### config.mk
export PLATFORM = asap7
export DESIGN_NAME = i2c_codec_target_flat
export DESIGN_NICKNAME = d
export VERILOG_FILES = /design/src/rtl/i2c_codec_target_pkg.sv /design/src/rtl/i2c_codec_target_if.sv /design/src/rtl/i2c_codec_target_bus_sync.sv /design/src/rtl/i2c_codec_target.sv /design/src/flat_wrapper.sv
export SDC_FILE = /design/constraint.sdc
export NUM_CORES = 1
export LEC_CHECK = 0
export BUFFER_PORTS_ARGS = -buffer_cell BUFx2_ASAP7_75t_R
export CAP_MARGIN = 20
export CORE_UTILIZATION = 60
export CORNER = BC
export DETAILED_ROUTE_END_ITERATION = 10
export PLACE_DENSITY = 0.8
export SYNTH_ARGS = -nofsm -noshare
export SYNTH_HDL_FRONTEND = slang
export SYNTH_SLANG_ARGS = --single-unit
export TNS_END_PERCENT = 5
### constraint.sdc
# times in ps, capacitances in fF
create_clock -name clk -period 305 [get_ports clk]
set_input_delay 45.75 -clock clk [delete_from_list [all_inputs] [get_ports clk]]
set_output_delay 45.75 -clock clk [all_outputs]
set_load 1 [all_outputs]
### src/rtl/i2c_codec_target_pkg.sv
// Shared definitions for the I2C codec control target.
package i2c_codec_target_pkg;

   localparam logic [6:0]  DEV_ADDR_DEFAULT = 7'h1A;
   localparam logic [6:0]  RESET_REG        = 7'h0F;
   localparam int unsigned REG_W            = 9;

   typedef enum logic [2:0] {
      IDLE,
      ADDR,
      ACK0,
      BYTE1,
      ACK1,
      BYTE2,
      ACK2,
      IGNORE
   } state_t;

endpackage

### src/rtl/i2c_codec_target_if.sv
// I2C pin bundle: the bus master drives SCL and the sampled SDA level.
// The target only ever pulls SDA low through the open-drain enable.
interface i2c_codec_target_if;
   logic i2c_sclk;
   logic i2c_sdin_in;
   logic i2c_sdin_oe;

   modport master (output i2c_sclk, output i2c_sdin_in, input i2c_sdin_oe);
   modport slave  (input i2c_sclk, input i2c_sdin_in, output i2c_sdin_oe);
endinterface

### src/rtl/i2c_codec_target_bus_sync.sv
// Brings SCL/SDA into the clk domain and flags SCL edges and START/STOP.
// Every flop resets to 1 so the bus looks idle coming out of reset.
module i2c_bus_sync (
   input  logic clk,
   input  logic rst,
   input  logic sclk_async,
   input  logic sda_async,
   output logic sda_lvl,
   output logic scl_rise,
   output logic scl_fall,
   output logic start_det,
   output logic stop_det
);

   // [0],[1] form the 2-flop synchronizer; [2] holds the previous synced value
   logic [2:0] scl_sr;
   logic [2:0] sda_sr;

   // synchronizer and history shift registers
   always_ff @(posedge clk) begin
      if (rst) begin
         scl_sr <= '1;
         sda_sr <= '1;
      end else begin
         scl_sr <= {scl_sr[1:0], sclk_async};
         sda_sr <= {sda_sr[1:0], sda_async};
      end
   end

   assign sda_lvl   = sda_sr[1];
   assign scl_rise  =  scl_sr[1] & ~scl_sr[2];
   assign scl_fall  = ~scl_sr[1] &  scl_sr[2];
   assign start_det =  scl_sr[1] &  scl_sr[2] &  sda_sr[2] & ~sda_sr[1];
   assign stop_det  =  scl_sr[1] &  scl_sr[2] & ~sda_sr[2] &  sda_sr[1];

endmodule

### src/rtl/i2c_codec_target.sv
// Write-only I2C codec control target: address byte, then a 16-bit word
// {reg_addr[6:0], data[8:0]} committed into a small 9-bit register file.
module i2c_codec_target
   import i2c_codec_target_pkg::*;
#(
   parameter logic [6:0]  DEV_ADDR = DEV_ADDR_DEFAULT,
   parameter int unsigned NUM_REGS = 10
) (
   input  logic             clk,
   input  logic             rst,
   i2c_codec_target_if.slave bus,
   input  logic [3:0]       rd_addr,
   output logic [REG_W-1:0] rd_data,
   output logic             wr_valid,
   output logic [6:0]       wr_addr,
   output logic [REG_W-1:0] wr_data,
   output logic             busy
);

   logic sda_lvl, scl_rise, scl_fall, start_det, stop_det;

   i2c_bus_sync u_sync (
      .clk        (clk),
      .rst        (rst),
      .sclk_async (bus.i2c_sclk),
      .sda_async  (bus.i2c_sdin_in),
      .sda_lvl    (sda_lvl),
      .scl_rise   (scl_rise),
      .scl_fall   (scl_fall),
      .start_det  (start_det),
      .stop_det   (stop_det)
   );

   state_t           state, state_nxt;
   logic [2:0]       bit_cnt, bit_cnt_nxt;
   logic [6:0]       shreg, shreg_nxt;
   logic [7:0]       byte1, byte1_nxt;
   logic             oe, oe_nxt;
   logic             busy_nxt;
   logic             do_write, do_clear;
   logic [7:0]       shifted;
   logic [6:0]       reg_addr;
   logic [REG_W-1:0] reg_data;
   logic             reg_in_range;
   logic [REG_W-1:0] regs [NUM_REGS];

   assign shifted      = {shreg, sda_lvl};
   assign reg_addr     = byte1[7:1];
   assign reg_data     = {byte1[0], shifted};
   assign reg_in_range = 32'(reg_addr) < NUM_REGS;

   assign bus.i2c_sdin_oe = oe;

   // FSM and transfer state registers
   always_ff @(posedge clk) begin
      if (rst) begin
         state    <= IDLE;
         bit_cnt  <= '0;
         shreg    <= '0;
         byte1    <= '0;
         oe       <= 1'b0;
         busy     <= 1'b0;
         wr_valid <= 1'b0;
         wr_addr  <= '0;
         wr_data  <= '0;
      end else begin
         state    <= state_nxt;
         bit_cnt  <= bit_cnt_nxt;
         shreg    <= shreg_nxt;
         byte1    <= byte1_nxt;
         oe       <= oe_nxt;
         busy     <= busy_nxt;
         wr_valid <= do_write | do_clear;
         if (do_write || do_clear) begin
            wr_addr <= reg_addr;
            wr_data <= reg_data;
         end
      end
   end

   // next-state logic; STOP and START override every state
   always_comb begin
      state_nxt   = state;
      bit_cnt_nxt = bit_cnt;
      shreg_nxt   = shreg;
      byte1_nxt   = byte1;
      oe_nxt      = oe;
      busy_nxt    = busy;
      do_write    = 1'b0;
      do_clear    = 1'b0;

      if (stop_det) begin
         state_nxt = IDLE;
         oe_nxt    = 1'b0;
         busy_nxt  = 1'b0;
      end else if (start_det) begin
         state_nxt   = ADDR;
         bit_cnt_nxt = '0;
         oe_nxt      = 1'b0;
         busy_nxt    = 1'b1;
      end else begin
         case (state)
            ADDR, BYTE1, BYTE2: begin
               if (scl_rise) begin
                  shreg_nxt   = shifted[6:0];
                  bit_cnt_nxt = bit_cnt + 3'd1;
                  if (bit_cnt == 3'd7) begin
                     if (state == ADDR) begin
                        state_nxt = (shifted == {DEV_ADDR, 1'b0}) ? ACK0 : IGNORE;
                     end else if (state == BYTE1) begin
                        byte1_nxt = shifted;
                        state_nxt = ACK1;
                     end else if (reg_in_range) begin
                        do_write  = 1'b1;
                        state_nxt = ACK2;
                     end else if (reg_addr == RESET_REG) begin
                        do_clear  = 1'b1;
                        state_nxt = ACK2;
                     end else begin
                        state_nxt = IGNORE;
                     end
                  end
               end
            end
            ACK0, ACK1, ACK2: begin
               // oe doubles as the ACK phase: first fall drives, second releases
               if (scl_fall) begin
                  if (!oe) begin
                     oe_nxt = 1'b1;
                  end else begin
                     oe_nxt = 1'b0;
                     if (state == ACK0)      state_nxt = BYTE1;
                     else if (state == ACK1) state_nxt = BYTE2;
                     else                    state_nxt = IGNORE;
                  end
               end
            end
            default: ;
         endcase
      end
   end

   // register file: single write or global clear
   always_ff @(posedge clk) begin
      for (int unsigned i = 0; i < NUM_REGS; i++) begin
         if (rst || do_clear) regs[i] <= '0;
         else if (do_write && reg_addr == 7'(i)) regs[i] <= reg_data;
      end
   end

   // combinational read port, zero outside the implemented range
   always_comb begin
      rd_data = '0;
      for (int unsigned i = 0; i < NUM_REGS; i++) begin
         if (rd_addr == 4'(i)) rd_data = regs[i];
      end
   end

endmodule

### src/flat_wrapper.sv
// flat-port wrapper written by rule: the top's interface ports become plain ports
module i2c_codec_target_flat import i2c_codec_target_pkg::*;
#(
   parameter logic [6:0]  DEV_ADDR = DEV_ADDR_DEFAULT,
   parameter int unsigned NUM_REGS = 10
)
  (clk, rst, rd_addr, rd_data, wr_valid, wr_addr, wr_data, busy, bus_i2c_sclk, bus_i2c_sdin_in, bus_i2c_sdin_oe);
  i2c_codec_target_if bus_i ();
  input  logic clk;
  input  logic rst;
  input  logic [3:0] rd_addr;
  output logic [REG_W-1:0] rd_data;
  output logic wr_valid;
  output logic [6:0] wr_addr;
  output logic [REG_W-1:0] wr_data;
  output logic busy;
  input wire logic [$bits(bus_i.i2c_sclk)-1:0] bus_i2c_sclk;
  input wire logic [$bits(bus_i.i2c_sdin_in)-1:0] bus_i2c_sdin_in;
  output wire logic [$bits(bus_i.i2c_sdin_oe)-1:0] bus_i2c_sdin_oe;
  assign bus_i.i2c_sclk = bus_i2c_sclk;
  assign bus_i.i2c_sdin_in = bus_i2c_sdin_in;
  assign bus_i2c_sdin_oe = bus_i.i2c_sdin_oe;
  i2c_codec_target #(.DEV_ADDR(DEV_ADDR), .NUM_REGS(NUM_REGS)) u_core (.clk(clk), .rst(rst), .bus(bus_i), .rd_addr(rd_addr), .rd_data(rd_data), .wr_valid(wr_valid), .wr_addr(wr_addr), .wr_data(wr_data), .busy(busy));
endmodule
## Word-level counts from Yosys, hierarchy flattened

Memory sizes are Yosys's and may differ from the RTL's.
Cells that the tools add are included.
W data, S select, Z words.

| operators by class | value |
|---|---|
| reductions and logical operators | 28 |
| bitwise operators | 25 |
| magnitude comparators | 1 |
| add/subtract/negate cells | 1 |
| multiplexer cells | 86 |
| equal/unequal tests | 35 |

Operator list:

| cell | number |
|---|---|
| $mux W9 | 20 |
| $mux W1 | 52 |
| $mux W3 | 12 |
| $eq A7 B3 Y1 const B | 4 |
| $eq A7 B4 Y1 const B | 3 |
| $eq A4 B3 Y1 const B | 4 |
| $eq A7 B2 Y1 const B | 2 |
| $eq A3 B3 Y1 const B | 4 |
| $ne A3 B1 Y1 const B | 4 |
| $or A1 B1 Y1 | 11 |
| $logic_and A1 B1 Y1 | 10 |
| $reduce_and A5 Y1 | 2 |
| $reduce_or A3 Y1 | 3 |
| $eq A4 B2 Y1 const B | 2 |
| $eq A4 B4 Y1 const B | 2 |
| $eq A8 B6 Y1 const B | 1 |
| $ne A2 B1 Y1 const B | 4 |
| $and A1 B1 Y1 | 7 |
| $eq A7 B1 Y1 const B | 1 |
| $logic_not A7 Y1 | 1 |
| $lt A7 B4 Y1 const B | 1 |
| $not A1 Y1 | 7 |
| $reduce_and A7 Y1 | 1 |
| $eq A3 B2 Y1 const B | 2 |
| other kinds (13) | 16 |

| storage, ports and cells | value |
|---|---|
| memories | 1 |
| memory bits (writable) | 90 |
| input bits | 8 |
| register bits | 46 |

Memories:

| memory | depth | width | rd ports | clocked after Yosys merged registers in | write ports | line | text |
|---|---|---|---|---|---|---|---|
| u_core.regs | 10 | 9 | 10 | 0 | 10 | i2c_codec_target.sv:45 | `logic [REG_W-1:0] regs [NUM_REGS];` |

## Depth between registers and ports, before layout

| logic depth | value |
|---|---|
| depth after elaboration | 14 |
| mapped depth | 8 |
| gate-level depth less buffers | 5 |

## By module

From an unflattened synthesis, not the netlist that was laid out.

| second synthesis, totals | value |
|---|---|
| cells, all modules | 733 |
| area, all modules | 97.511 um^2 |

By module, submodules not included:

| module | cells each | instances | sequential area each (um^2) | area an instance (um^2) |
|---|---|---|---|---|
| i2c_codec_target | 712 | 1 | 37.908 | 94.551 |
| i2c_bus_sync | 21 | 1 | 1.750 | 2.960 |

## Worst setup path before layout

No wires, ideal clock.

| timing path | value |
|---|---|
| path type | reg2reg |
| start | register u_core.u_sync.scl_sr[1] |
| end | register u_core.byte1[6] |
| arrival | 208.9 ps |
| setup time | 15.2 ps |
| clock period less this slack | 224.1 ps |
| path slack | 80.9 ps |
| stages on the path, launching flop included | 8 |
| required time | 289.8 ps |
| cells stage by stage | DFFHQNx1 -> OR4x1 -> OR4x2 -> BUFx6f -> OR3x2 -> BUFx6f -> NAND2x1 -> OA211x2 |

| between the ends | value |
|---|---|
| cells in the longest elaborated chain, start to end | 5 |
| elaborated cells between the ends (all ways) | 9 |

RTL lines:

| what | line | text |
|---|---|---|
| start: declaration | i2c_codec_target_bus_sync.sv:16 | `logic [2:0] scl_sr;` |
| start signal: assignment | i2c_codec_target_bus_sync.sv:25 | `scl_sr <= {scl_sr[1:0], sclk_async};` |
| $and A1 B1 Y1 | i2c_codec_target_bus_sync.sv:33, i2c_codec_target_bus_sync.sv:34 |  |
| $and A1 B1 Y1, on equally long branches (2 in a row) | i2c_codec_target_bus_sync.sv:33, i2c_codec_target_bus_sync.sv:34 |  |
| $not A1 Y1 (no source line) | -- |  |
| $reduce_and A7 Y1 (no source line) (*) | -- |  |
| end signal: assignment | i2c_codec_target.sv:70 | `byte1 <= byte1_nxt;` |
| end: declaration | i2c_codec_target.sv:37 | `logic [7:0] byte1, byte1_nxt;` |

Every way passes the cells marked *; elsewhere a longest branch is shown, timed or not.
A chain may end at the register's enable or synchronous reset.

==> impl_results.html <==
<table>
<tr><th>Metric</th><th>Value</th></tr>
<tr><th colspan="2">Status</th></tr>
<tr><td>Result of the run</td><td>completed</td></tr>
<tr><th colspan="2">Worst setup path</th></tr>
<tr><td>Cell count of the worst reg-to-reg path</td><td>6</td></tr>
<tr><td>Worst Setup Start Kind</td><td>flop</td></tr>
<tr><td>Timing startpoint of the critical path</td><td>u_core.u_sync.scl_sr[1]</td></tr>
<tr><td>Biggest fanout along the worst timing path</td><td>35</td></tr>
<tr><td>Worst EP required</td><td>363 ps</td></tr>
<tr><td>Capturing element type of the critical path</td><td>flop</td></tr>
<tr><td>Endpoint of the most critical register-to-register path</td><td>u_core.regs[3][14]</td></tr>
<tr><td>Number of cells on the critical path</td><td>6</td></tr>
<tr><td>Register-to-register setup slack</td><td>around 40 ps</td></tr>
<tr><td>Critical path start-end classification</td><td>flop to flop</td></tr>
<tr><td>Worst Path Arrival</td><td>323 ps</td></tr>
<tr><td>Endpoint of the worst setup timing path</td><td>u_core.regs[3][14]</td></tr>
<tr><td>Worst-path cell chain</td><td>OR4x1 &gt; OR4x2 &gt; OA31x2 &gt; BUFx3 &gt; OA211x2 &gt; AO21x1</td></tr>
<tr><td>Combined buffer and inverter count along the critical path</td><td>1</td></tr>
<tr><td>Startpoint of the lowest-slack register-to-register path</td><td>u_core.u_sync.scl_sr[1]</td></tr>
<tr><td>Delay of the slowest cell on the worst path</td><td>57 ps</td></tr>
<tr><td>Master of the slowest instance on the critical path</td><td>OR4x2_ASAP7_75t_R</td></tr>
<tr><td>Cell family contributing the most delay on the critical path</td><td>simple AND/OR/NAND/NOR gates</td></tr>
<tr><th colspan="2">Logic synthesis</th></tr>
<tr><td>Synth Register Bits</td><td>approximately 140</td></tr>
<tr><td>Dominant synthesized flop cell</td><td>DFFHQNx1_ASAP7_75t_R</td></tr>
<tr><td>Post-synthesis instance area</td><td>between 90 and 100 um^2</td></tr>
<tr><td>Synth top area share</td><td>0.424</td></tr>
<tr><td>Yosys warnings</td><td>1</td></tr>
<tr><td>Synth Net Count</td><td>741</td></tr>
<tr><td>Post-synthesis cell count</td><td>733</td></tr>
<tr><td>Cell variety after synth</td><td>36</td></tr>
<tr><td>Average instance area after synthesis</td><td>0.128 um^2</td></tr>
<tr><td>Sequential fraction of the synthesis area</td><td>0.424</td></tr>
<tr><td>Synth async-reset ratio</td><td>0</td></tr>
<tr><td>Most area-consuming cells after synthesis</td><td>DFFHQNx1_ASAP7_75t_R, AO21x1_ASAP7_75t_R, OA211x2_ASAP7_75t_R, OAI22x1_ASAP7_75t_R, INVx1_ASAP7_75t_R</td></tr>
<tr><td>Area leader, netlist</td><td>DFFHQNx1_ASAP7_75t_R</td></tr>
<tr><th colspan="2">Cells and area</th></tr>
<tr><td>Number of nets in the layout</td><td>roughly 740</td></tr>
<tr><td>Layout cell share with drive strength beyond 1</td><td>0.231</td></tr>
<tr><td>Post-synthesis to final-layout area growth</td><td>7.91%</td></tr>
<tr><td>Non-Filler Instances</td><td>835</td></tr>
<tr><td>Inserted Diodes</td><td>0</td></tr>
<tr><td>Post-route core utilization</td><td>0.669</td></tr>
<tr><th colspan="2">Routing</th></tr>
<tr><td>DR WL M3</td><td>989 um</td></tr>
<tr><td>Routed wire per std cell</td><td>2.35 um</td></tr>
<tr><td>Initial DRC count</td><td>~270</td></tr>
<tr><td>Residual DRC count</td><td>0</td></tr>
<tr><td>Sum of routed wire segments on M2</td><td>701 um</td></tr>
<tr><td>Detailed-routed wire length on M4</td><td>roughly 230 um</td></tr>
<tr><td>Detailed-route wire length</td><td>1.97 mm</td></tr>
<tr><td>Remaining number of nets flagged by the antenna check after routing</td><td>0</td></tr>
<tr><td>1st-pass router iterations</td><td>4</td></tr>
<tr><td>Total vias in the final route</td><td>6,649</td></tr>
<tr><td>Via count normalized by instance count</td><td>7.96</td></tr>
<tr><th colspan="2">Global routing</th></tr>
<tr><td>Total grt overflow</td><td>0</td></tr>
<tr><td>Maximum number of pins on one net before global-route repair</td><td>39</td></tr>
<tr><td>M2 GRT Util</td><td>0.256</td></tr>
<tr><td>M3 track demand over resource in global routing</td><td>0.236</td></tr>
<tr><td>Number of global-route vias before repair</td><td>roughly 6,000</td></tr>
<tr><td>GRT M4 Usage</td><td>0.0415</td></tr>
<tr><td>GRT Max-Usage Layer</td><td>M2</td></tr>
<tr><td>Global-route wire length before repair</td><td>3.04 mm</td></tr>
<tr><td>Global routing usage summed across all routing layers</td><td>0.115</td></tr>
<tr><th colspan="2">CTS</th></tr>
<tr><td>Number of sinks on the clock net</td><td>about 140</td></tr>
<tr><td>TritonCTS clock tree</td><td>built</td></tr>
<tr><td>Maximum root-to-sink buffer count</td><td>2</td></tr>
<tr><td>Latest clock arrival within the worst-skew pair</td><td>63 ps</td></tr>
<tr><td>Post-CTS setup repair buffer count</td><td>0</td></tr>
<tr><td>Maximum level of the CTS H-tree</td><td>4</td></tr>
<tr><td>CTS-repair resized insts</td><td>0</td></tr>
<tr><td>Clock-pin slew of the registers on the worst-case setup and hold paths</td><td>11 ps</td></tr>
<tr><td>Number of buffers inserted during clock tree synthesis</td><td>17</td></tr>
<tr><td># hold bufs at CTS</td><td>2</td></tr>
<tr><td>Root Driver</td><td>BUFx4_ASAP7_75t_R</td></tr>
<tr><th colspan="2">Power</th></tr>
<tr><td>Total power per unit cell area</td><td>15,700 nW/um^2</td></tr>
<tr><td>Total Power Consumption</td><td>0.00159 W</td></tr>
<tr><td>Switching power</td><td>0.000298 W</td></tr>
<tr><td>Portion of total power attributed to the clock network</td><td>0.549</td></tr>
<tr><td>Standby leakage power</td><td>about 66 nW</td></tr>
<tr><td>Part of the total power dissipated in sequential elements</td><td>0.427</td></tr>
<tr><td>P_int</td><td>around 0.0013 W</td></tr>
<tr><td>Proportion of total power due to net switching</td><td>0.188</td></tr>
<tr><td>Worst IR drop on VDD</td><td>5.15 mV</td></tr>
<tr><td>Fraction of power consumed by combinational cells</td><td>0.024</td></tr>
<tr><th colspan="2">Min path</th></tr>
<tr><td>Startpoint of the worst hold path</td><td>rst</td></tr>
<tr><td>Class of the tightest hold or removal check</td><td>input pin to flop</td></tr>
<tr><th colspan="2">Floorplan</th></tr>
<tr><td>Core ar.</td><td>151 um^2</td></tr>
<tr><td>IO Count</td><td>36</td></tr>
<tr><td>Die area</td><td>between 200 and 250 um^2</td></tr>
<tr><td>Die Wd</td><td>~14 um</td></tr>
<tr><td>Effective utilization at floorplan</td><td>0.620</td></tr>
<tr><td>Cell Rows</td><td>between 40 and 50</td></tr>
<tr><td>Die Ht</td><td>roughly 14 um</td></tr>
<tr><th colspan="2">STA</th></tr>
<tr><td>Finish-stage setup viols</td><td>0</td></tr>
<tr><td>Setup repair after global routing missed its margin</td><td>false</td></tr>
<tr><td>Setup clock skew after layout</td><td>3.82 ps</td></tr>
<tr><td>Number of max-slew violations in the final report</td><td>0</td></tr>
<tr><td>Total negative slack</td><td>0 ps</td></tr>
<tr><td>Minimum clock period</td><td>around 260 ps</td></tr>
<tr><td>Worst slew pin tran</td><td>roughly 110 ps</td></tr>
<tr><td>Least setup slack across all paths after layout</td><td>40.1 ps</td></tr>
<tr><td>Post-route clock period utilization</td><td>0.869</td></tr>
<tr><td>Worst slew margin relative to its limit</td><td>0.659</td></tr>
<tr><td>Fmax</td><td>3770 MHz</td></tr>
<tr><td>Final hold violation count</td><td>0</td></tr>
<tr><th colspan="2">Place</th></tr>
<tr><td>Weighted congestion at the end of routability-driven global placement</td><td>0.583</td></tr>
<tr><td>Port Buffer Count</td><td>35</td></tr>
<tr><td>Post-DP HPWL</td><td>1.33 mm</td></tr>
<tr><td>Dpl ws</td><td>46.2 ps</td></tr>
<tr><td>Total instance count after detailed placement</td><td>approximately 800</td></tr>
<tr><th colspan="2">Job</th></tr>
<tr><td>Max-cap violations</td><td>0</td></tr>
</table>
[metrics by stage]
stage               hold WS (ps)  area (um^2)
floorplan                   28.9         93.5
global placement            29.0         94.2
detailed placement          29.7         94.2
CTS                         6.20          101
global route                4.17          101
finish                      5.54          101
[layout make-up]
| type | count | area, um^2 |
|---|---|---|
| timing repair buffer | 42 | 3.13 |
| inverter | 135 | 5.90 |
| clock buffer | 30 | 6.55 |
| tap | 90 | 2.62 |
| fill | 716 | 50.0 |
| sequential | 136 | 39.7 |
| multi-input combinational | 402 | 43.0 |
[worst register-to-register path: stages, from the launching register on]
cell,delay [ps]
DFFHQNx1_ASAP7_75t_R,52
OR4x1_ASAP7_75t_R,30
OR4x2_ASAP7_75t_R,57
OA31x2_ASAP7_75t_R,28
BUFx3_ASAP7_75t_R,28
OA211x2_ASAP7_75t_R,48
AO21x1_ASAP7_75t_R,16
[sequential cells by signal, summed over array words and instances (netlist names)]
register	flops
u_core.regs	90
u_core.wr_data	9
u_core.byte1	8
u_core.shreg	7
u_core.wr_addr	7
u_core.bit_cnt	3
u_core.state	3
u_core.u_sync.scl_sr	3
u_core.u_sync.sda_sr	3
u_core.bus.i2c_sdin_oe	1
u_core.busy	1
u_core.wr_valid	1
[logic make-up (layout without fill, tap and decap cells)]
logic type / after synthesis / after routing / share of synthesized area
and+or+nand+nor: 199 / 199 / 0.203
xor gates and xnor gates: 3 / 3 / 0.00515
DFF: 136 / 136 / 0.424
buffers and inverters: 195 / 207 / 0.116
AOI/OAI and AO/OA: 200 / 200 / 0.252
[per-layer routing]
metal  part of all wire  vias to the layer above
M1                    -                     2518
M2                 0.36                     3590
M3                 0.50                      489
M4                 0.12                       46
M5                0.017                        4
M6               0.0010                        2
M7               0.0036                        -
[power groups by stage]
stage	Sequential, W	Clock (W)	Combinational (W)
floorplan	0.000698	0	0.0000354
global placement	0.000699	0	0.0000358
detailed placement	0.000699	0	0.0000363
CTS	0.000679	0.000871	0.0000370
global route	0.000678	0.000894	0.0000387
finish	0.000679	0.000872	0.0000375
[placed cells by master, fill, tap and decap left out, types with 8 or more instances in the layout]
| cell type | n |
|---|---|
| INVx1_ASAP7_75t_R | 135 |
| AND3x1_ASAP7_75t_R | 58 |
| AND4x1_ASAP7_75t_R | 8 |
| OR3x1_ASAP7_75t_R | 19 |
| BUFx10_ASAP7_75t_R | 16 |
| OA222x2_ASAP7_75t_R | 11 |
| AO21x1_ASAP7_75t_R | 76 |
| OAI22x1_ASAP7_75t_R | 41 |
| NOR2x1_ASAP7_75t_R | 9 |
| AND2x2_ASAP7_75t_R | 8 |
| OR4x1_ASAP7_75t_R | 15 |
| OA211x2_ASAP7_75t_R | 55 |
| NAND2x1_ASAP7_75t_R | 57 |
| DFFHQNx1_ASAP7_75t_R | 136 |
| BUFx2_ASAP7_75t_R | 39 |
[synthesized netlist by cell type, types with 2 or more instances]
cell	instances
NAND2x1_ASAP7_75t_R	57
INVx1_ASAP7_75t_R	135
AND4x1_ASAP7_75t_R	8
XOR2x2_ASAP7_75t_R	2
BUFx3_ASAP7_75t_R	14
OR3x2_ASAP7_75t_R	2
AO21x1_ASAP7_75t_R	76
AND5x2_ASAP7_75t_R	3
AO221x1_ASAP7_75t_R	3
DFFHQNx1_ASAP7_75t_R	136
AOI211x1_ASAP7_75t_R	3
NOR2x1_ASAP7_75t_R	9
OAI22x1_ASAP7_75t_R	41
OA22x2_ASAP7_75t_R	4
OR4x1_ASAP7_75t_R	15
OR3x1_ASAP7_75t_R	19
BUFx2_ASAP7_75t_R	43
AOI21x1_ASAP7_75t_R	2
OA211x2_ASAP7_75t_R	55
AND2x2_ASAP7_75t_R	8
OR5x1_ASAP7_75t_R	7
OA222x2_ASAP7_75t_R	11
AND3x1_ASAP7_75t_R	58
NAND2x2_ASAP7_75t_R	3
OR2x2_ASAP7_75t_R	6
BUFx6f_ASAP7_75t_R	2
OAI21x1_ASAP7_75t_R	2
[worst min-delay path by stage]
stage / end / slack (ps) / cells past startpoint
6_report: u_core.u_sync.scl_sr[0] / 6 / 2
5_1_grt: u_core.u_sync.sda_sr[0] / 4 / 2
4_1_cts: u_core.u_sync.scl_sr[0] / 6 / 2
3_5_place_dp: u_core.u_sync.sda_sr[1] / 30 / 1
3_3_place_gp: u_core.u_sync.sda_sr[1] / 29 / 1
2_1_floorplan: u_core.u_sync.sda_sr[1] / 29 / 1
No activity file was read; power rests on OpenSTA's default activity.
